Note: the PDK is modified. The flow below ran on IHP SG13G2 with a modified .lib file, in which the cells' delays, pin capacitances and power were randomly rescaled. The results are therefore not those of the original IHP SG13G2. The other PDK files (.lef, .gds, wire RC) are unchanged.

[src/rtl/id_ex_hazard_stage_pkg.sv]
// Shared defaults, constants and the EX control bundle for the ID/EX hazard stage.
`default_nettype none

package id_ex_hazard_stage_pkg;

  localparam int DATA_W_DEF = 32;
  localparam int REG_W_DEF  = 5;
  localparam int ALU_CTRL_W = 4;

  localparam logic [REG_W_DEF-1:0] ZERO_REG = '0;

  typedef struct packed {
    logic                  reg_write;
    logic                  mem_to_reg;
    logic                  mem_write;
    logic                  alu_src;
    logic [ALU_CTRL_W-1:0] alu_control;
  } ex_ctrl_t;

  // A bubble must never write the register file nor memory.
  localparam ex_ctrl_t BUBBLE_CTRL = '0;

endpackage

`default_nettype wire

[src/rtl/id_ex_hazard_stage_hazard_detect.sv]
// Load-use and branch-in-ID hazard detection; purely combinational.
`default_nettype none

module hazard_detect
  import id_ex_hazard_stage_pkg::*;
#(
  parameter int REG_W = REG_W_DEF
) (
  input  logic [REG_W-1:0] id_rs,
  input  logic [REG_W-1:0] id_rt,
  input  logic             id_uses_rt,
  input  logic             id_branch,
  input  logic [REG_W-1:0] ex_write_reg,
  input  logic             ex_reg_write,
  input  logic             ex_mem_to_reg,
  input  logic [REG_W-1:0] mem_write_reg,
  input  logic             mem_reg_write,
  input  logic             mem_mem_to_reg,
  output logic             load_use,
  output logic             branch_hz
);

  logic ex_match;
  logic mem_match;

  // $0 is hardwired, so a write to it never creates a dependency.
  assign ex_match  = (ex_write_reg != REG_W'(ZERO_REG)) &&
                     ((ex_write_reg == id_rs) || (id_uses_rt && (ex_write_reg == id_rt)));
  assign mem_match = (mem_write_reg != REG_W'(ZERO_REG)) &&
                     ((mem_write_reg == id_rs) || (id_uses_rt && (mem_write_reg == id_rt)));

  assign load_use  = ex_mem_to_reg && ex_reg_write && ex_match;
  assign branch_hz = id_branch && ((ex_reg_write && ex_match) ||
                                   (mem_reg_write && mem_mem_to_reg && mem_match));

endmodule

`default_nettype wire

[src/rtl/id_ex_hazard_stage.sv]
// ID/EX pipeline register with stall/bubble control and a consecutive-stall watchdog.
// Optional HAZARD_PERF_EN adds bubble and hold-cycle performance counters.
`default_nettype none

module id_ex_hazard_stage
  import id_ex_hazard_stage_pkg::*;
#(
  parameter int DATA_W    = DATA_W_DEF,
  parameter int REG_W     = REG_W_DEF,
  parameter int CNT_W     = 8,
  parameter int MAX_STALL = 64
) (
  input  logic                  CLK,
  input  logic                  RST,
  input  logic [REG_W-1:0]      ID_RS,
  input  logic [REG_W-1:0]      ID_RT,
  input  logic                  ID_UsesRT,
  input  logic                  ID_Branch,
  input  logic [REG_W-1:0]      ID_WriteReg,
  input  logic                  ID_RegWrite,
  input  logic                  ID_MemtoReg,
  input  logic                  ID_MemWrite,
  input  logic                  ID_ALUSrc,
  input  logic [ALU_CTRL_W-1:0] ID_ALUControl,
  input  logic [DATA_W-1:0]     ID_RD1,
  input  logic [DATA_W-1:0]     ID_RD2,
  input  logic [DATA_W-1:0]     ID_Imm,
  input  logic [REG_W-1:0]      EX_MEM_WriteReg,
  input  logic                  EX_MEM_RegWrite,
  input  logic                  EX_MEM_MemtoReg,
  input  logic                  EX_Hold,
  input  logic                  EX_Flush,
  output logic                  Stall_FD,
  output logic [REG_W-1:0]      EX_RS,
  output logic [REG_W-1:0]      EX_RT,
  output logic [REG_W-1:0]      EX_WriteReg,
  output logic                  EX_RegWrite,
  output logic                  EX_MemtoReg,
  output logic                  EX_MemWrite,
  output logic                  EX_ALUSrc,
  output logic [ALU_CTRL_W-1:0] EX_ALUControl,
  output logic [DATA_W-1:0]     EX_RD1,
  output logic [DATA_W-1:0]     EX_RD2,
  output logic [DATA_W-1:0]     EX_Imm,
  output logic                  Stall_Timeout
`ifdef HAZARD_PERF_EN
  ,
  output logic [31:0]           Perf_Bubbles,
  output logic [31:0]           Perf_HoldCycles
`endif
);

  localparam logic [31:0] MAX_STALL_U = 32'(MAX_STALL);

  logic             load_use;
  logic             branch_hz;
  logic             hazard;
  logic             load_bubble;
  logic             load_id;
  ex_ctrl_t         ex_ctrl;
  ex_ctrl_t         id_ctrl;
  logic [CNT_W-1:0] stall_cnt;
  logic [CNT_W-1:0] cnt_next;

  hazard_detect #(.REG_W(REG_W)) u_hazard_detect (
    .id_rs          (ID_RS),
    .id_rt          (ID_RT),
    .id_uses_rt     (ID_UsesRT),
    .id_branch      (ID_Branch),
    .ex_write_reg   (EX_WriteReg),
    .ex_reg_write   (EX_RegWrite),
    .ex_mem_to_reg  (EX_MemtoReg),
    .mem_write_reg  (EX_MEM_WriteReg),
    .mem_reg_write  (EX_MEM_RegWrite),
    .mem_mem_to_reg (EX_MEM_MemtoReg),
    .load_use       (load_use),
    .branch_hz      (branch_hz)
  );

  assign hazard   = load_use | branch_hz;
  assign Stall_FD = hazard | EX_Hold;

  // Flush beats hold; a hazard only inserts a bubble when EX is free to advance.
  assign load_bubble = EX_Flush | (~EX_Hold & hazard);
  assign load_id     = ~EX_Flush & ~EX_Hold & ~hazard;

  assign id_ctrl = '{reg_write:   ID_RegWrite,
                     mem_to_reg:  ID_MemtoReg,
                     mem_write:   ID_MemWrite,
                     alu_src:     ID_ALUSrc,
                     alu_control: ID_ALUControl};

  assign EX_RegWrite   = ex_ctrl.reg_write;
  assign EX_MemtoReg   = ex_ctrl.mem_to_reg;
  assign EX_MemWrite   = ex_ctrl.mem_write;
  assign EX_ALUSrc     = ex_ctrl.alu_src;
  assign EX_ALUControl = ex_ctrl.alu_control;

  always_ff @(posedge CLK) begin
    if (RST || load_bubble) begin
      ex_ctrl     <= BUBBLE_CTRL;
      EX_RS       <= '0;
      EX_RT       <= '0;
      EX_WriteReg <= '0;
      EX_RD1      <= '0;
      EX_RD2      <= '0;
      EX_Imm      <= '0;
    end else if (load_id) begin
      ex_ctrl     <= id_ctrl;
      EX_RS       <= ID_RS;
      EX_RT       <= ID_RT;
      EX_WriteReg <= ID_WriteReg;
      EX_RD1      <= ID_RD1;
      EX_RD2      <= ID_RD2;
      EX_Imm      <= ID_Imm;
    end
  end

  always_comb begin
    cnt_next = '0;
    if (Stall_FD) begin
      cnt_next = (stall_cnt == '1) ? stall_cnt : stall_cnt + CNT_W'(1);
    end
  end

  // Timeout is registered alongside the count it is derived from.
  always_ff @(posedge CLK) begin
    if (RST) begin
      stall_cnt     <= '0;
      Stall_Timeout <= 1'b0;
    end else begin
      stall_cnt     <= cnt_next;
      Stall_Timeout <= (32'(cnt_next) >= MAX_STALL_U);
    end
  end

`ifdef HAZARD_PERF_EN
  always_ff @(posedge CLK) begin
    if (RST) begin
      Perf_Bubbles    <= '0;
      Perf_HoldCycles <= '0;
    end else begin
      if (load_bubble) Perf_Bubbles    <= Perf_Bubbles + 32'd1;
      if (EX_Hold)     Perf_HoldCycles <= Perf_HoldCycles + 32'd1;
    end
  end
`endif

endmodule

`default_nettype wire

[config.mk]
export PLATFORM = ihp-sg13g2
export DESIGN_NAME = id_ex_hazard_stage
export DESIGN_NICKNAME = d
export VERILOG_FILES = /design/src/rtl/id_ex_hazard_stage_pkg.sv /design/src/rtl/id_ex_hazard_stage_hazard_detect.sv /design/src/rtl/id_ex_hazard_stage.sv
export SDC_FILE = /design/constraint.sdc
export NUM_CORES = 1
export LEC_CHECK = 0
export BUFFER_PORTS_ARGS = -buffer_cell sg13g2_buf_2
export CAP_MARGIN = 30
export CORE_ASPECT_RATIO = 0.7
export CORE_MARGIN = 20
export CORE_UTILIZATION = 51
export CTS_CLUSTER_SIZE = 6
export DETAILED_ROUTE_END_ITERATION = 12
export LIB_FILES = /design/modified/sg13g2_stdcell_typ_1p20V_25C.lib
export MAX_ROUTING_LAYER = Metal4
export PLACE_DENSITY = 0.84
export SYNTH_ARGS = -nofsm -noshare
export SYNTH_HDL_FRONTEND = slang
export SYNTH_SLANG_ARGS = --single-unit
[constraint.sdc]
create_clock -name CLK -period 2.89 [get_ports CLK]
set_input_delay 0.578 -clock CLK [delete_from_list [all_inputs] [get_ports CLK]]
set_output_delay 0.578 -clock CLK [all_outputs]
set_load 0.01 [all_outputs]
[ihp-sg13g2_excerpts/config.mk]
# Excerpt of ihp-sg13g2/config.mk
# A value set with ?= is a default, which the design's own settings replace.
export DONT_USE_CELLS += \
sg13g2_lgcp_1 \
sg13g2_sighold \
sg13g2_slgcp_1 \
sg13g2_dfrbp_2
export CORE_MARGIN ?= 17.5
export PLACE_DENSITY ?= 0.65
export MIN_ROUTING_LAYER    ?= Metal2
export MAX_ROUTING_LAYER    ?= Metal5
[ihp-sg13g2_excerpts/tech.lef]
# Excerpt of ihp-sg13g2/lef/sg13g2_tech.lef
LAYER Metal2
  TYPE ROUTING ;
  DIRECTION VERTICAL ;
  PITCH 0.48 ;
  WIDTH 0.20 ;
END Metal2
LAYER Metal3
  TYPE ROUTING ;
  DIRECTION HORIZONTAL ;
  PITCH 0.42 ;
  WIDTH 0.20 ;
END Metal3
LAYER Metal4
  TYPE ROUTING ;
  DIRECTION VERTICAL ;
  PITCH 0.48 ;
  WIDTH 0.20 ;
END Metal4
LAYER Metal5
  TYPE ROUTING ;
  DIRECTION HORIZONTAL ;
  PITCH 0.42 ;
  WIDTH 0.20 ;
END Metal5
# Excerpt of ihp-sg13g2/lef/sg13g2_stdcell.lef
SITE CoreSite
  CLASS CORE ;
  SIZE 0.48 BY 3.78 ;
END CoreSite
[ihp-sg13g2_excerpts/setRC.tcl]
# Excerpt of ihp-sg13g2/setRC.tcl
# kohm/um and pF/um, for estimates until the routed wires are extracted.
set_layer_rc -layer Metal2 -resistance 2.53519E-03 -capacitance 1.69121E-04
set_layer_rc -layer Metal3 -resistance 1.54329E-03 -capacitance 1.82832E-04
set_layer_rc -layer Metal4 -resistance 6.31424E-04 -capacitance 1.66454E-04
set_layer_rc -layer Metal5 -resistance 6.84051E-04 -capacitance 8.57431E-05
set_wire_rc -signal -resistance 2.07259E-03 -capacitance 1.73072E-04
set_wire_rc -clock -resistance 2.48603E-03 -capacitance 1.44812E-04
[ihp-sg13g2_excerpts/modified/cells.lib]
/* modified .lib (not the original values) */
/* Excerpt of the modified library that the flow read. It holds, for a selection of cell families,
   the type with the most instances after synthesis of run 1. It also covers part of the worst setup
   path after layout of run 1. Delay tables are given for some arcs of that path, cut to the rows
   and columns near its slews and loads. Where several tables fit an arc's edges, the slowest sets
   its delay; tables that set no delay on this path are left out. Further tables are examples, with
   their first few index points only. Other cells, attributes and tables are omitted. */
/* /design/modified/sg13g2_stdcell_typ_1p20V_25C.lib (modified) */
library (sg13g2_stdcell_typ_1p20V_25C) {
  delay_model : table_lookup;
  capacitive_load_unit (1,pf);
  leakage_power_unit : "1pW";
  time_unit : "1ns";
  voltage_unit : "1V";
  input_threshold_pct_fall : 50;
  input_threshold_pct_rise : 50;
  nom_voltage : 1.2;
  output_threshold_pct_fall : 50;
  output_threshold_pct_rise : 50;
  slew_lower_threshold_pct_fall : 20;
  slew_lower_threshold_pct_rise : 20;
  slew_upper_threshold_pct_fall : 80;
  slew_upper_threshold_pct_rise : 80;
  power_lut_template (POWER_7x7ds1) {
    variable_1 : input_transition_time;
    variable_2 : total_output_net_capacitance;
  }
  lu_table_template (TIMING_DELAY_7x7ds1) {
    variable_1 : input_net_transition;
    variable_2 : total_output_net_capacitance;
  }
  power_lut_template (passive_POWER_7x1ds1) {
    variable_1 : input_transition_time;
  }
  cell (sg13g2_a221oi_1) {
    area : 14.5152;
    cell_leakage_power : 213.106;
    pin (Y) {
      direction : "output";
      function : "!((A1*A2)+(B1*B2)+C1)";
    }
    pin (A1) {
      direction : "input";
      capacitance : 0.00317421;
    }
    pin (A2) {
      direction : "input";
      capacitance : 0.00321264;
    }
    pin (B1) {
      direction : "input";
      capacitance : 0.00312925;
    }
    pin (B2) {
      direction : "input";
      capacitance : 0.00323203;
    }
    pin (C1) {
      direction : "input";
      capacitance : 0.00305581;
    }
  }
  cell (sg13g2_a22oi_1) {
    area : 10.8486;
    pin (Y) {
      direction : "output";
      function : "!((A1*A2)+(B1*B2))";
      timing () {
        related_pin : "B1";
        timing_sense : negative_unate;
        timing_type : combinational;
        when : "(A1 * !A2)";
        cell_fall (TIMING_DELAY_7x7ds1) {
          index_1 ("0.0966, 0.174, 0.3294");
          index_2 ("0.001, 0.0234");
          values ( \
            "0.0741842, 0.193544", \
            "0.0920545, 0.229546", \
            "0.116226, 0.28854" \
          );
        }
      }
    }
    pin (A1) {
      direction : "input";
      capacitance : 0.00332086;
    }
    pin (A2) {
      direction : "input";
      capacitance : 0.00331239;
    }
    pin (B1) {
      direction : "input";
      capacitance : 0.00325052;
    }
    pin (B2) {
      direction : "input";
      capacitance : 0.00322647;
    }
  }
  cell (sg13g2_and2_1) {
    area : 9.072;
    cell_leakage_power : 189.902;
    pin (X) {
      direction : "output";
      function : "(A*B)";
      timing () {
        related_pin : "A";
        timing_sense : positive_unate;
        timing_type : combinational;
        cell_rise (TIMING_DELAY_7x7ds1) {
          index_1 ("0.0186, 0.0966, 0.174");
          index_2 ("0.001, 0.0234");
          values ( \
            "0.0828719, 0.168853", \
            "0.123109, 0.210306", \
            "0.149514, 0.237744" \
          );
        }
      }
    }
    pin (A) {
      direction : "input";
      capacitance : 0.00226288;
    }
    pin (B) {
      direction : "input";
      capacitance : 0.00225715;
    }
  }
  cell (sg13g2_buf_1) {
    area : 7.2576;
    cell_leakage_power : 184.229;
    pin (X) {
      direction : "output";
      function : "A";
    }
    pin (A) {
      direction : "input";
      capacitance : 0.00199178;
    }
  }
  cell (sg13g2_buf_2) {
    area : 9.072;
    pin (X) {
      direction : "output";
      function : "A";
      timing () {
        related_pin : "A";
        timing_sense : positive_unate;
        timing_type : combinational;
        cell_rise (TIMING_DELAY_7x7ds1) {
          index_1 ("0.0186, 0.0966, 0.174");
          index_2 ("0.001, 0.0468, 0.078");
          values ( \
            "0.0678426, 0.152704, 0.20566", \
            "0.113145, 0.199315, 0.252212", \
            "0.142457, 0.230419, 0.283398" \
          );
        }
      }
    }
    pin (A) {
      direction : "input";
      capacitance : 0.00230495;
    }
  }
  cell (sg13g2_dfrbpq_1) {
    area : 48.9888;
    cell_leakage_power : 464.57;
    pin (Q) {
      direction : "output";
      function : "IQ";
      timing () {
        related_pin : "CLK";
        timing_sense : non_unate;
        timing_type : rising_edge;
        cell_rise (TIMING_DELAY_7x7ds1) {
          index_1 ("0.0186, 0.0966");
          index_2 ("0.039, 0.0648");
          values ( \
            "0.346982, 0.441132", \
            "0.397106, 0.490786" \
          );
        }
      }
    }
    pin (CLK) {
      direction : "input";
      capacitance : 0.00240962;
      internal_power () {
        rise_power (passive_POWER_7x1ds1) {
          index_1 ("0.0186, 0.0966");
          values ( \
            "0.00784323, 0.00756895" \
          );
        }
      }
    }
    pin (D) {
      direction : "input";
      capacitance : 0.00123507;
    }
    pin (RESET_B) {
      direction : "input";
      capacitance : 0.00442539;
    }
    ff (IQ,IQN) {
      clear : "RESET_B'";
      clocked_on : "CLK";
      next_state : "D";
    }
  }
  cell (sg13g2_inv_1) {
    area : 5.4432;
    cell_leakage_power : 98.285;
    pin (Y) {
      direction : "output";
      function : "!(A)";
      timing () {
        related_pin : "A";
        timing_sense : negative_unate;
        timing_type : combinational;
        cell_rise (TIMING_DELAY_7x7ds1) {
          index_1 ("0.0966, 0.174, 0.3294");
          index_2 ("0.001, 0.0234");
          values ( \
            "0.0493934, 0.15795", \
            "0.0613295, 0.199677", \
            "0.076198, 0.264228" \
          );
        }
      }
    }
    pin (A) {
      direction : "input";
      capacitance : 0.00275275;
    }
  }
  cell (sg13g2_nand2_1) {
    area : 7.2576;
    cell_leakage_power : 99.9321;
    pin (Y) {
      direction : "output";
      function : "!(A*B)";
      timing () {
        related_pin : "A";
        timing_sense : negative_unate;
        timing_type : combinational;
        cell_rise (TIMING_DELAY_7x7ds1) {
          index_1 ("0.0186, 0.0966");
          index_2 ("0.001, 0.0234, 0.039");
          values ( \
            "0.0265801, 0.101627, 0.152212", \
            "0.0511356, 0.15153, 0.20392" \
          );
        }
      }
      internal_power () {
        related_pin : "B";
        rise_power (POWER_7x7ds1) {
          index_1 ("0.0186, 0.0966, 0.174");
          index_2 ("0.001, 0.0234");
          values ( \
            "0.00138107, 0.00148553", \
            "0.00127306, 0.00138915", \
            "0.00135543, 0.00134549" \
          );
        }
      }
    }
    pin (A) {
      direction : "input";
      capacitance : 0.00253962;
    }
    pin (B) {
      direction : "input";
      capacitance : 0.00262075;
    }
  }
  cell (sg13g2_nor3_1) {
    area : 9.072;
    cell_leakage_power : 138.823;
    pin (Y) {
      direction : "output";
      function : "!(A+B+C)";
    }
    pin (A) {
      direction : "input";
      capacitance : 0.00364329;
    }
    pin (B) {
      direction : "input";
      capacitance : 0.00365693;
    }
    pin (C) {
      direction : "input";
      capacitance : 0.0035075;
    }
  }
  cell (sg13g2_nor4_1) {
    area : 10.8864;
    pin (Y) {
      direction : "output";
      function : "!(A+B+C+D)";
      timing () {
        related_pin : "A";
        timing_sense : negative_unate;
        timing_type : combinational;
        cell_rise (TIMING_DELAY_7x7ds1) {
          index_1 ("0.0966, 0.174, 0.3294");
          index_2 ("0.001, 0.0234");
          values ( \
            "0.208918, 0.604836", \
            "0.233858, 0.633413", \
            "0.26791, 0.683994" \
          );
        }
      }
    }
    pin (A) {
      direction : "input";
      capacitance : 0.00361397;
    }
    pin (B) {
      direction : "input";
      capacitance : 0.00363363;
    }
    pin (C) {
      direction : "input";
      capacitance : 0.00359652;
    }
    pin (D) {
      direction : "input";
      capacitance : 0.00342743;
    }
  }
  cell (sg13g2_o21ai_1) {
    area : 9.072;
    cell_leakage_power : 178.562;
    pin (Y) {
      direction : "output";
      function : "!((A1+A2)*B1)";
      timing () {
        related_pin : "A1";
        timing_sense : negative_unate;
        timing_type : combinational;
        cell_rise (TIMING_DELAY_7x7ds1) {
          index_1 ("0.0186, 0.0966, 0.174");
          index_2 ("0.001, 0.0234, 0.039");
          values ( \
            "0.0748625, 0.250462, 0.370702", \
            "0.10679, 0.286756, 0.407313", \
            "0.12755, 0.317817, 0.438815" \
          );
        }
      }
      internal_power () {
        related_pin : "B1";
        rise_power (POWER_7x7ds1) {
          index_1 ("0.0186, 0.0966, 0.174");
          index_2 ("0.001, 0.0234, 0.039");
          values ( \
            "0.00150174, 0.00195714, 0.00195038", \
            "0.00136574, 0.00174785, 0.0017824", \
            "0.00149723, 0.00161957, 0.00174049" \
          );
        }
      }
    }
    pin (A1) {
      direction : "input";
      capacitance : 0.0034727;
    }
    pin (A2) {
      direction : "input";
      capacitance : 0.00344082;
    }
    pin (B1) {
      direction : "input";
      capacitance : 0.00330592;
    }
  }
  cell (sg13g2_or4_1) {
    area : 14.5152;
    cell_leakage_power : 119.145;
    pin (X) {
      direction : "output";
      function : "(A+B+C+D)";
      timing () {
        related_pin : "A";
        timing_sense : positive_unate;
        timing_type : combinational;
        cell_rise (TIMING_DELAY_7x7ds1) {
          index_1 ("0.0186, 0.0966, 0.174");
          index_2 ("0.001, 0.0234, 0.039");
          values ( \
            "0.0871395, 0.176976, 0.233975", \
            "0.142713, 0.232352, 0.28937", \
            "0.181115, 0.272347, 0.329158" \
          );
        }
      }
    }
    pin (A) {
      direction : "input";
      capacitance : 0.00295015;
    }
    pin (B) {
      direction : "input";
      capacitance : 0.00284675;
    }
    pin (C) {
      direction : "input";
      capacitance : 0.0028094;
    }
    pin (D) {
      direction : "input";
      capacitance : 0.00271581;
    }
  }
  cell (sg13g2_tiehi) {
    area : 7.2576;
    cell_leakage_power : 84.7765;
    pin (L_HI) {
      direction : "output";
      function : "1";
    }
  }
  cell (sg13g2_xor2_1) {
    area : 14.5152;
    cell_leakage_power : 194.058;
    pin (X) {
      direction : "output";
      function : "(A^B)";
      timing () {
        related_pin : "A";
        timing_sense : non_unate;
        timing_type : combinational;
        cell_fall (TIMING_DELAY_7x7ds1) {
          index_1 ("0.0966, 0.174, 0.3294, 0.6408");
          index_2 ("0.001, 0.0234, 0.039");
          values ( \
            "0.0894315, 0.21516, 0.293865", \
            "0.11264, 0.254576, 0.336494", \
            "0.144935, 0.319645, 0.411045", \
            "0.188711, 0.421654, 0.533374" \
          );
        }
      }
    }
    pin (A) {
      direction : "input";
      capacitance : 0.00672197;
    }
    pin (B) {
      direction : "input";
      capacitance : 0.00600866;
    }
  }
}
# results with the modified .lib
* After elaboration in Yosys (flattened, before gate mapping) *
Cells that the tools add are included.

word-level totals
  bits in registers = 128
  output and inout bits = 121
  word-level logic and storage cells = 47
  bits of input ports = 132

cells by class
  magnitude comparators = 1
  multiplexer cells = 2
  eq/ne operators = 5
  add/sub/neg operators = 1
  bitwise gates (word level) = 9
  reduce and logical (&&, ||, !) cells = 16

operator list
  cell                   count
  $eq A5 B5 Y1           4
  $mux W8                2
  $logic_and A1 B1 Y1    10
  $reduce_bool A5 Y1     2
  $add A8 B1 Y8 const B  1
  $eq A8 B8 Y1 const B   1
  $ge A8 B7 Y1 const B   1
  $logic_or A1 B1 Y1     4
  $and A1 B1 Y1          3
  $not A1 Y1             3
  $or A1 B1 Y1           3

* Logic depth before layout (Yosys ltp) *
Gate-level depths: netlist of run 1.

  depth after elaboration = 11
  mapped depth = 9

* By module *
A second synthesis of run 1 with hierarchy kept.

second synthesis, totals
  cell total of the unflattened synthesis = 605
  area total of the unflattened synthesis = 10434.6 µm²

modules (own cells, without submodules)
  module              seq. area each (µm²)  area each (µm²)  instances  cells an instance
  id_ex_hazard_stage  6270.6                9937.5           1          565
  hazard_detect       0.0                   497.1            1          40

* Worst setup path after synthesis of run 1 *
Ideal clock, no wire load.

  kind = input to output
  from = input port ID_RT[1]
  to = output port Stall_FD
  setup slack = 0.734 ns
  arrival time = 1.578 ns
  stages = 6
  cells stage by stage = xor2_1 nor4_2 nand3_1 a221oi_1 nor3_1 inv_1

between the ends
  word-level cells in the longest chain between the ends = 9

RTL lines
  item                                           line                                                                            source
  start: declaration                             id_ex_hazard_stage.sv:16                                                        input logic [REG_W-1:0] ID_RT,
  $eq A5 B5 Y1, on equally long branches         id_ex_hazard_stage_hazard_detect.sv:28, id_ex_hazard_stage_hazard_detect.sv:30
  $logic_and A1 B1 Y1, on equally long branches  id_ex_hazard_stage_hazard_detect.sv:28, id_ex_hazard_stage_hazard_detect.sv:30
  $logic_or A1 B1 Y1, on equally long branches   id_ex_hazard_stage_hazard_detect.sv:28, id_ex_hazard_stage_hazard_detect.sv:30
  $logic_and A1 B1 Y1, on equally long branches  id_ex_hazard_stage_hazard_detect.sv:27, id_ex_hazard_stage_hazard_detect.sv:29
  $logic_and A1 B1 Y1, on equally long branches  id_ex_hazard_stage_hazard_detect.sv:33, id_ex_hazard_stage_hazard_detect.sv:34
  $logic_or A1 B1 Y1                             id_ex_hazard_stage_hazard_detect.sv:33                                          assign branch_hz = id_branch && ((ex_reg_write && ex_match) ||
  $logic_and A1 B1 Y1                            id_ex_hazard_stage_hazard_detect.sv:33
  $or A1 B1 Y1 *                                 id_ex_hazard_stage.sv:80                                                        assign hazard = load_use | branch_hz;
  $or A1 B1 Y1 *                                 id_ex_hazard_stage.sv:81                                                        assign Stall_FD = hazard | EX_Hold;
  end: declaration                               id_ex_hazard_stage.sv:33                                                        output logic Stall_FD,

Every way passes the cells marked *; elsewhere a longest branch is shown, timed or not.

* Worst setup path after layout of run 1 *
  from = register EX_WriteReg[2]
  to = output port Stall_FD

between the ends
  word-level cells in the longest chain between the ends = 9

RTL lines
  item                      line                                    source
  start: declaration        id_ex_hazard_stage.sv:36                output logic [REG_W-1:0] EX_WriteReg,
  start signal: assignment  id_ex_hazard_stage.sv:112               EX_WriteReg <= ID_WriteReg;
  $eq A5 B5 Y1              id_ex_hazard_stage_hazard_detect.sv:28  ((ex_write_reg == id_rs) || (id_uses_rt && (ex_write_reg == id_rt)));
  $logic_and A1 B1 Y1       id_ex_hazard_stage_hazard_detect.sv:28
  $logic_or A1 B1 Y1        id_ex_hazard_stage_hazard_detect.sv:28
  $logic_and A1 B1 Y1 *     id_ex_hazard_stage_hazard_detect.sv:27  assign ex_match = (ex_write_reg != REG_W'(ZERO_REG)) &&
  $logic_and A1 B1 Y1       id_ex_hazard_stage_hazard_detect.sv:33
  $logic_or A1 B1 Y1        id_ex_hazard_stage_hazard_detect.sv:33
  $logic_and A1 B1 Y1       id_ex_hazard_stage_hazard_detect.sv:33
  $or A1 B1 Y1 *            id_ex_hazard_stage.sv:80
  $or A1 B1 Y1 *            id_ex_hazard_stage.sv:81

Marks and branches as above.

* Cells and area after synthesis of run 1, for the excerpt's cell types *
cells by type
  cell              count  area of all instances (µm²)
  dfrbpq_1          128    6270.6
  inv_1             124    675.0
  o21ai_1           120    1088.6
  nand2_1           120    870.9
  xor2_1            17     246.8
  buf_1             16     116.1
  a221oi_1          7      101.6
  nor3_1            6      54.4
  nor4_1            3      32.7
  and2_1            3      27.2
  or4_1             2      29.0
  a22oi_1           1      10.8
  buf_2             1      9.1
  tiehi             1      7.3
  other types (11)  37     818.3
  total             586    10358.4

* Worst setup path after layout of run 1, arc by arc *
With extracted wires. A load is pins plus wire; the timer also models wire resistance, so a delay can differ from the table's value at that load.

start of the path
  kind = register to output
  launch clock arrival = 0.4233 ns

arc by arc
  cell      pins    transitions  wire delay to the input (ns)  input transition (ns)  output load (pF)  cell delay (ns)
  dfrbpq_1  CLK->Q  rise->rise   0.0000                        0.0270                 0.0439            0.3697
  xor2_1    A->X    rise->fall   0.0009                        0.2394                 0.0082            0.1761
  nor4_1    A->Y    fall->rise   0.0001                        0.1091                 0.0044            0.2732
  a22oi_1   B1->Y   rise->fall   0.0000                        0.2118                 0.0100            0.1568
  nor3_2    B->Y    fall->rise   0.0001                        0.1164                 0.0174            0.2501
  nor3_1    C->Y    rise->fall   0.0003                        0.2160                 0.0183            0.2127
  inv_1     A->Y    fall->rise   0.0002                        0.1867                 0.0066            0.0980
  buf_2     A->X    rise->rise   0.0001                        0.0769                 0.0144            0.1268

at the end point
  arrival time = 2.0886 ns
  required time = 2.3120 ns
  setup slack = 0.2234 ns

# results with the modified .lib
==> results.yml, run 1 <==
logic_synthesis:
  synth_seq_cells: 128
  synth.area.mux_share_pct: 0
  synth_compound_area_share_pct: 11.8
  yosysTopAreaCell: "dfrbpq_1"
  syn-cell-area_um2: 10400
  synth-seq-area-share_pct: 60.5
  synth_comb_area_leader: "buffers and inverters"
  avgSynthCellArea_um2: 17.7
  yosysTopAreaCellShare_pct: 60.5
  synthXorXnorAreaFrac_pct: 3.36
  yosys-top-cells-area: "dfrbpq_1, o21ai_1, nand2_1"
  synth_cell_types: 25
  synth_simple_gate_area_share_pct: 11.2
  synth_warnings: 1
  syn_inst: 586
sta:
  hold_viol: 0
  min_period_ns: 2.67
  finalCritPeriodShare_pct: 92.3
  drv_fanout: 1
  hold_ws_ns: 0.359
  timing.final.max_slew_violations: 0
  finClkSkew_ns: 0.00682
  max-slew-margin-rel_pct: 80.6
  layout_setup_ws_ns: 0.223
  setup_violations: 0
  tightest_slew_ns: 0.486
  fin_setup_tns_ns: 0
  fmaxAchievable_mhz: 375
  rsz0062_at_grt: "no"
flow_run:
  max_cap_viol_count: 0
power_and_ir_drop:
  ir_drop_mv: 5.71
  power_leakage_nw: 569
  p_per_area_nw_per_um2: 264
finish:
  multi_input_area_um2: 2730
  final_area_um2: 14800
  nets: 1169
  antenna_cells: 0
  fillers: 800
  regArea_um2: 6270
  final_common_cell: "buf_2"
  syn_to_final_growth_pct: 43.0
  final_cells: 1035
  final_cell_mix: "buf_2, dfrbpq_1, tiehi, inv_1"
  drive_above_1_share_pct: 30.0
floorplan:
  fp.dieW_um: 210
  dieHeight_um: 159
  core-area_um2: 19300
  tapCellCount: 0
  start_util_pct: 53.8
  die-area_um2: 33500
  ioPinCount: 253
  rows: 30
clock_network:
  post-cts-setup-buffers: 0
  cts_tree: "built"
  post_cts_resized: 0
  clk_latency_ns: 0.43
  clkTransAtPathRegs_ns: 0.03
  cts_root_buffer: "buf_8"
  clockBufferDepth: 3
  cts_buffers: 49
  h-tree-depth: 5
  cts.sinks: 128
  holdBufCountCts: 0
worst_setup_path:
  critical_path_class: "flip-flop to primary output"
  critPathLaunch: "EX_WriteReg[2]$_SDFFE_PP0P_"
  cp.required_ns: 2.31
  startpoint_type: "flip-flop"
  crit_fanout: 5
  end_kind: "primary output"
  r2r_start: "EX_WriteReg[2]$_SDFFE_PP0P_"
  cp.arrival_ns: 2.09
route:
  ant_nets: 0
  wl_per_cell_um: 24.6
  initialDrtViolationCount: 157
  via_count: 4936
  dr.pass1.iters: 4
  drc: 0
  viasPerCell: 4.77
  routed_wl_mm: 25.5
run_status:
  status: "complete, but fails checks"
  violations: "fanout limit"
placed_design:
  dp_slack_ns: 0.284
  dp_cells: 986
  routabilityCongestion: 0.780
  numPortBuffers: 252
  place_area_um2: 13300
  dpl.hpwl_mm: 20.1
global_route:
  grt_pass1_vias: 5404
  grt_pass1_wl_mm: 37.9
  grt_overflow: 0
  grt_max_degree: 17
  grt_util_all_layers_pct: 13.9
  antenna_found_initial: 0
hold_path:
  hp-start: "EX_RD2[11]$_SDFFE_PP0P_"
  worstHoldPathType: "flip-flop to flip-flop"
## worst max-delay path, cell delays in order (launching register included)
cell and delay [ns]:
dfrbpq_1 0.37, xor2_1 0.18, nor4_1 0.27, a22oi_1 0.16
nor3_2 0.25, nor3_1 0.21, inv_1 0.10, buf_2 0.13
## metrics by stage
step / utilization [%] / total power [mW]
floorplan: - / 1.89
global placement: 69.1 / 1.99
detailed placement: 69.1 / 1.99
CTS: 76.9 / 3.92
global route: 76.9 / 4.04
finish: 76.9 / 3.92
## report_power, final
part	total [mW]	switching, mW	internal (mW)
combinational	0.216	0.129	0.0876
clock	1.93	0.588	1.34
sequential	1.77	0.0202	1.75
total	3.92	0.737	3.18
## synth_stat cells (all sizes together)
cell / number
nor2: 6
o21ai: 120
nor3: 7
xnor2: 7
xor2: 17
inv: 124
or2: 1
tiehi: 1
dfrbpq: 128
nand2: 120
and3: 1
a221oi: 7
nand3: 5
a22oi: 1
buf: 30
and2: 3
a21oi: 1
a21o: 1
or4: 2
nor4: 4
## metal layers
metal	routed length (um)	global-route usage [%]
Metal2	13200	23.4
Metal3	12100	17.3
Metal4	238	0
Metal5	0	-
## kinds of logic (layout without fill, tap and decap cells)
kind of cell	count (synthesis)	after routing
AOI/OAI and AO/OA	130	130
xor gates and xnor gates	24	24
buffers and inverters	154	476
DFF	128	128
other	1	128
and+or+nand+nor	149	149
## final cells by class
cell class,instances,share of cell area [%]
Sequential cell,128,42.3
Multi-Input combinational cell,303,18.5
Timing Repair Buffer,303,18.2
Clock buffer,49,10.2
Inverter,124,4.56
Tie cell,128,6.27
## final timing paths
path | cells after the start | endpoint | slack, ns
worst min register to register | 2 | EX_RD2[11]$_SDFFE_PP0P_ | 0.36
worst max-delay path | 7 | Stall_FD | 0.22
worst max register to register | 9 | EX_ALUControl[2]$_SDFFE_PP0P_ | 0.57
worst min-delay path | 2 | EX_RD2[11]$_SDFFE_PP0P_ | 0.36
## sequential cells by signal, indices dropped and copies added, names as in the netlist
name           count
EX_RT              5
EX_RD1            32
EX_WriteReg        5
EX_RegWrite        1
stall_cnt          8
EX_MemWrite        1
Stall_Timeout      1
EX_Imm            32
EX_ALUControl      4
EX_RD2            32
EX_MemtoReg        1
EX_ALUSrc          1
EX_RS              5
(Power assumes the default switching activity.)
==> run 2: changes to the inputs <==
- ABC_CLOCK_PERIOD_IN_PS: default -> 2890
- CORE_UTILIZATION: 51 -> 53
- PLACE_DENSITY: 0.84 -> 0.87
# results with the modified .lib
==> run 2 against run 1 <==
Effect of this change: the run still ends with fanout limit unresolved; largest power group unchanged; first-iteration DRC count grew 45%; worst setup slack improved by 0.014 ns; global-route usage grew 0.52 points; combinational power barely moved; via count up 0.30%; maximum frequency increased by 0.55%; clock skew about the same; wire length is essentially flat; count of clock-buffer cells in the layout unchanged; final area increased by 0.13%; register-to-register slack gained 0.08 ns; critical path depth stayed put; critical path type unchanged.
==> results.yml, run 2 (synthesized netlist as in run 1, its figures left out) <==
floorplan:
  die-area_um2: 32500
  core-area_um2: 18900
  start_util_pct: 54.8
  dieHeight_um: 157
  rows: 30
  tapCellCount: 0
  ioPinCount: 253
  fp.dieW_um: 207
clock_network:
  cts_root_buffer: "buf_8"
  post-cts-setup-buffers: 0
  cts_buffers: 49
  cts.sinks: 128
  clk_latency_ns: 0.43
  post_cts_resized: 0
  cts_tree: "built"
  holdBufCountCts: 0
  clkTransAtPathRegs_ns: 0.03
  clockBufferDepth: 3
  h-tree-depth: 5
finish:
  drive_above_1_share_pct: 30.4
  final_common_cell: "buf_2"
  antenna_cells: 0
  top_regs: "EX_Imm: 32 flops, EX_RD1: 32 flops, EX_RD2: 32 flops"
  syn_to_final_growth_pct: 43.2
  fin_util_pct: 78.5
  nets: 1167
  final_cell_mix: "buf_2, dfrbpq_1, tiehi, inv_1"
sta:
  finalCritPeriodShare_pct: 91.8
  fmaxAchievable_mhz: 377
  rsz0062_at_grt: "no"
  max-slew-margin-rel_pct: 82.3
  setup_violations: 0
  fin_setup_tns_ns: 0
  finClkSkew_ns: 0.00639
  drv_fanout: 1
  hold_viol: 0
  hold_ws_ns: 0.361
  min_period_ns: 2.65
  tightest_slew_ns: 0.443
  timing.final.max_slew_violations: 0
  layout_setup_ws_ns: 0.238
worst_setup_path:
  critical_path_class: "flip-flop to primary output"
  cp.arrival_ns: 2.07
  cpMaxStageDelayCell: "nor3_1"
  crit_fanout: 5
  startpoint_type: "flip-flop"
  max_stage_delay_ns: 0.39
  crit_path_cell_trace: "xor2_1 -> nor2_1 -> a22oi_1 -> nor3_2 -> nor3_1 -> inv_1 -> buf_2"
  end_kind: "primary output"
  cp.required_ns: 2.31
placed_design:
  routabilityCongestion: 0.769
  dp_slack_ns: 0.275
  numPortBuffers: 252
  dpl.hpwl_mm: 20.4
route:
  routed_wl_mm: 25.4
  drc: 0
  wl_per_cell_um: 24.6
  viasPerCell: 4.79
  via_count: 4951
  dr.pass1.iters: 4
  initialDrtViolationCount: 227
  ant_nets: 0
global_route:
  grt_util_all_layers_pct: 14.4
  antenna_found_initial: 0
  grt_max_degree: 17
  grt_overflow: 0
  grt_pass1_wl_mm: 37.6
  grt_pass1_vias: 5347
flow_run:
  max_cap_viol_count: 0
run_status:
  violations: "fanout limit"
  status: "complete, but fails checks"
hold_path:
  worstHoldPathType: "primary input to flip-flop"
power_and_ir_drop:
  p_per_area_nw_per_um2: 264
  power_leakage_nw: 530
  ir_drop_mv: 3.16
-- run 2: power breakdown --
group | switching [mW] | internal, mW
Sequential | 0.0197 | 1.75
Clock | 0.581 | 1.34
Combinational | 0.130 | 0.0888
Total | 0.730 | 3.18
-- run 2: cell type report --
cell class | count | area (um^2)
Sequential cell | 128 | 6270
Multi-Input combinational cell | 303 | 2730
Timing Repair Buffer | 301 | 2720
Fill cell | 770 | 4060
Inverter | 124 | 675
Clock buffer | 49 | 1500
Tie cell | 128 | 929
-- run 2: routing by layer --
metal   global-route usage [%]  wire length, um
Metal5                       -                0
Metal2                    26.4            14100
Metal3                    16.3            11000
Metal4                       0              311
-- run 2: worst paths after layout --
| kind | end | slack (ns) | cells past startpoint | start |
|---|---|---|---|---|
| max reg2reg | EX_Imm[17]$_SDFFE_PP0P_ | 0.65 | 8 | EX_WriteReg[2]$_SDFFE_PP0P_ |
| min reg2reg | EX_RD1[25]$_SDFFE_PP0P_ | 0.36 | 2 | EX_RD1[25]$_SDFFE_PP0P_ |
| max | Stall_FD | 0.24 | 7 | EX_WriteReg[1]$_SDFFE_PP0P_ |
| min | EX_RD2[3]$_SDFFE_PP0P_ | 0.36 | 3 | ID_RD2[3] |
-- run 2: critical path, delay by kind of cell (launching register included) --
family | cells | cell delay, ns
xor gates and xnor gates | 1 | 0.20
DFF | 1 | 0.36
and+or+nand+nor | 3 | 0.63
AOI/OAI and AO/OA | 1 | 0.16
buffers and inverters | 2 | 0.29
-- run 2: per-stage QoR --
step,instance area [um^2],power (mW),std cells
after global placement,13300,1.99,984
after global routing,14800,4.04,1033
after detailed placement,13300,2.00,984
after CTS,14800,3.92,1033
after floorplan,11300,1.89,713
final,14800,3.91,1033
==> run 3: changes to the inputs <==
- SYNTH_HIERARCHICAL: default -> 1
# results with the modified .lib
==> run 3 against run 2 <==
Effect of this change: clock skew grew 0.0018 ns; die area is 0.57% higher; area after synthesis up 0.74%; cell count grew 3.4%; the run still ends with fanout limit unresolved; worst setup slack better by 0.033 ns; largest cell class unchanged; highest routed layer unchanged; global-route usage rose by 1.0 points; sequential power hardly changed; count of clock-buffer cells in the layout unchanged; via count is 9.8% higher; largest power group unchanged.
==> results.yml, run 3 <==
worst_setup_path:
  crit_fanout: 5
  crit_top_cell: "nor3_1"
  r2r_cells: 11
  cp.required_ns: 2.31
  critPathTopFamily: "simple AND/OR/NAND/NOR gates"
  r2r-end: "EX_RS[0]$_SDFFE_PP0P_"
  end_kind: "primary output"
  cp.arrival_ns: 2.04
  crit_path_cell_trace: "xor2_1 -> nor4_2 -> a22oi_1 -> nor3_1 -> nor3_1 -> inv_1 -> buf_2"
  critical_path_class: "flip-flop to primary output"
  cpMaxStageDelayCell: "nor3_1"
  cp.depth: 7
  r2r_slack_ns: 0.41
  startpoint_type: "flip-flop"
  crit_buf_inv: 2
  max_stage_delay_ns: 0.35
  r2r_start: "EX_WriteReg[1]$_SDFFE_PP0P_"
sta:
  layout_setup_ws_ns: 0.271
  fmaxAchievable_mhz: 382
  max-slew-margin-rel_pct: 85.9
  hold_viol: 0
  timing.final.max_slew_violations: 0
  tightest_slew_ns: 0.353
  setup_violations: 0
  rsz0062_at_grt: "no"
  finClkSkew_ns: 0.00820
  finalCritPeriodShare_pct: 90.6
  min_period_ns: 2.62
  drv_fanout: 1
  fin_setup_tns_ns: 0
clock_network:
  clockBufferDepth: 3
  cts.sinks: 128
  clk_latency_ns: 0.43
  cts_buffers: 49
  post-cts-setup-buffers: 0
  holdBufCountCts: 0
  h-tree-depth: 5
  post_cts_resized: 0
  cts_root_buffer: "buf_8"
  cts_tree: "built"
  clkTransAtPathRegs_ns: 0.03
hold_path:
  holdPathEnd: "EX_RD2[27]$_SDFFE_PP0P_"
  whs_path_depth: 3
  worstHoldPathType: "primary input to flip-flop"
  hp-start: "ID_RD2[27]"
logic_synthesis:
  syn_inst: 605
  yosysTopAreaCell: "dfrbpq_1"
  syn-cell-area_um2: 10400
  synth_cell_types: 28
  yosysTopAreaCellShare_pct: 60.1
  synth_seq_cells: 128
  avgSynthCellArea_um2: 17.2
  yosys-top-cells-area: "dfrbpq_1, nand2_1, a21oi_1"
  synth-seq-area-share_pct: 60.1
  synth_common_cells: "nand2_1, a21oi_1, dfrbpq_1"
  synth.most_common_cell: "nand2_1"
  synth_warnings: 4
  synth_ff_type: "dfrbpq_1"
run_status:
  status: "complete, but fails checks"
  violations: "fanout limit"
route:
  via_count: 5438
  viasPerCell: 5.09
  wl_per_cell_um: 25.6
  initialDrtViolationCount: 268
  routed_wl_mm: 27.3
  dr.pass1.iters: 4
  ant_nets: 0
  drc: 0
finish:
  final_cell_mix: "buf_2, nand2_1, dfrbpq_1, tiehi, a21oi_1"
  syn_to_final_growth_pct: 46.5
  final_cells: 1068
  final_common_cell: "buf_2"
  drive_above_1_share_pct: 29.7
  top_regs: "EX_Imm: 32 flops, EX_RD1: 32 flops, EX_RD2: 32 flops"
  nets: 1202
  antenna_cells: 0
  fillers: 761
global_route:
  antenna_found_initial: 0
  grt_util_all_layers_pct: 15.4
  grt_pass1_vias: 5768
  grt_max_degree: 17
  grt_pass1_wl_mm: 40.6
  grt_overflow: 0
floorplan:
  die-area_um2: 32700
  tapCellCount: 0
  core-area_um2: 19000
  fp.dieW_um: 208
  start_util_pct: 54.9
  ioPinCount: 253
  rows: 30
  dieHeight_um: 157
power_and_ir_drop:
  power_leakage_nw: 491
  swShare_pct: 19.1
  seq_power_share_pct: 44.7
  ir_drop_mv: 6.87
  p_per_area_nw_per_um2: 256
  p_comb_share_pct: 5.7
  p_int_mw: 3.16
  p_clk_share_pct: 49.6
  p_sw_mw: 0.746
placed_design:
  numPortBuffers: 252
  dp_slack_ns: 0.154
  routabilityCongestion: 0.731
  dpl.hpwl_mm: 21.8
  dp_cells: 1019
flow_run:
  max_cap_viol_count: 0
## run 3: cell count changes after synthesis, moves of 10 or more
cell	delta
buf_1	+10
a21oi_1	+127
nand2_1	+121
inv_1	-120
o21ai_1	-118
buf_16	-11
## run 3: area by class of cell
type | count | area, um^2 | share of cell area [%]
timing repair buffer | 329 | 2910 | 19.0
multi-input combinational | 430 | 3650 | 23.9
inverter | 4 | 21.8 | 0.142
clock buffer | 49 | 1500 | 9.84
sequential | 128 | 6270 | 41.0
tie | 128 | 929 | 6.08
## run 3: power by group through the flow
| stage | sequential, mW | combinational (mW) | clock, mW |
|---|---|---|---|
| 3_5_place_dp | 1.76 | 0.217 | 0 |
| 2_1_floorplan | 1.77 | 0.100 | 0 |
| 6_report | 1.75 | 0.224 | 1.94 |
| 5_1_grt | 1.75 | 0.250 | 2.04 |
| 3_3_place_gp | 1.76 | 0.213 | 0 |
| 4_1_cts | 1.75 | 0.220 | 1.95 |
## run 3: cell families after synthesis
family | share of synthesized area, %
simple gates | 20.4
compound gates | 11.5
flops | 60.1
xor+xnor | 3.06
buf+inv | 4.85
other cells | 0.0696
## run 3: worst register-to-register path, delay by kind of cell (launching register included)
| family | cells | stage delay (ns) |
|---|---|---|
| AND/OR/NAND/NOR | 5 | 0.84 |
| XOR/XNOR | 1 | 0.23 |
| AO/OA/AOI/OAI | 2 | 0.25 |
| buffers and inverters | 3 | 0.62 |
| flip-flops | 1 | 0.36 |
## run 3: worst max path at each step
stage / startpoint / to
floorplan: ID_RT[0] / EX_RD2[20]$_SDFFE_PP0P_
global placement: ID_RT[0] / EX_RD1[0]$_SDFFE_PP0P_
detailed placement: ID_RT[0] / EX_RS[3]$_SDFFE_PP0P_
CTS: EX_WriteReg[0]$_SDFFE_PP0P_ / Stall_FD
global route: EX_WriteReg[0]$_SDFFE_PP0P_ / Stall_FD
finish: EX_WriteReg[0]$_SDFFE_PP0P_ / Stall_FD
## run 3: stage by stage
stage / total power, mW / hold slack [ns] / instance area, um^2 / util, %
after floorplan: 1.87 / 0.378 / 11400 / -
after global placement: 1.97 / 0.362 / 13800 / 72.6
after detailed placement: 1.98 / 0.370 / 13800 / 72.6
after CTS: 3.92 / 0.339 / 15300 / 80.5
after global routing: 4.04 / 0.331 / 15300 / 80.5
final: 3.91 / 0.359 / 15300 / 80.5
## run 3: routing by layer
metal   vias to the layer above  global-route usage (%)  wire [um]
Metal5                        -                       -          0
Metal4                        0                       0        550
Metal3                       88                    16.1      11000
Metal1                     2887                       -          -
Metal2                     2463                    29.9      15800
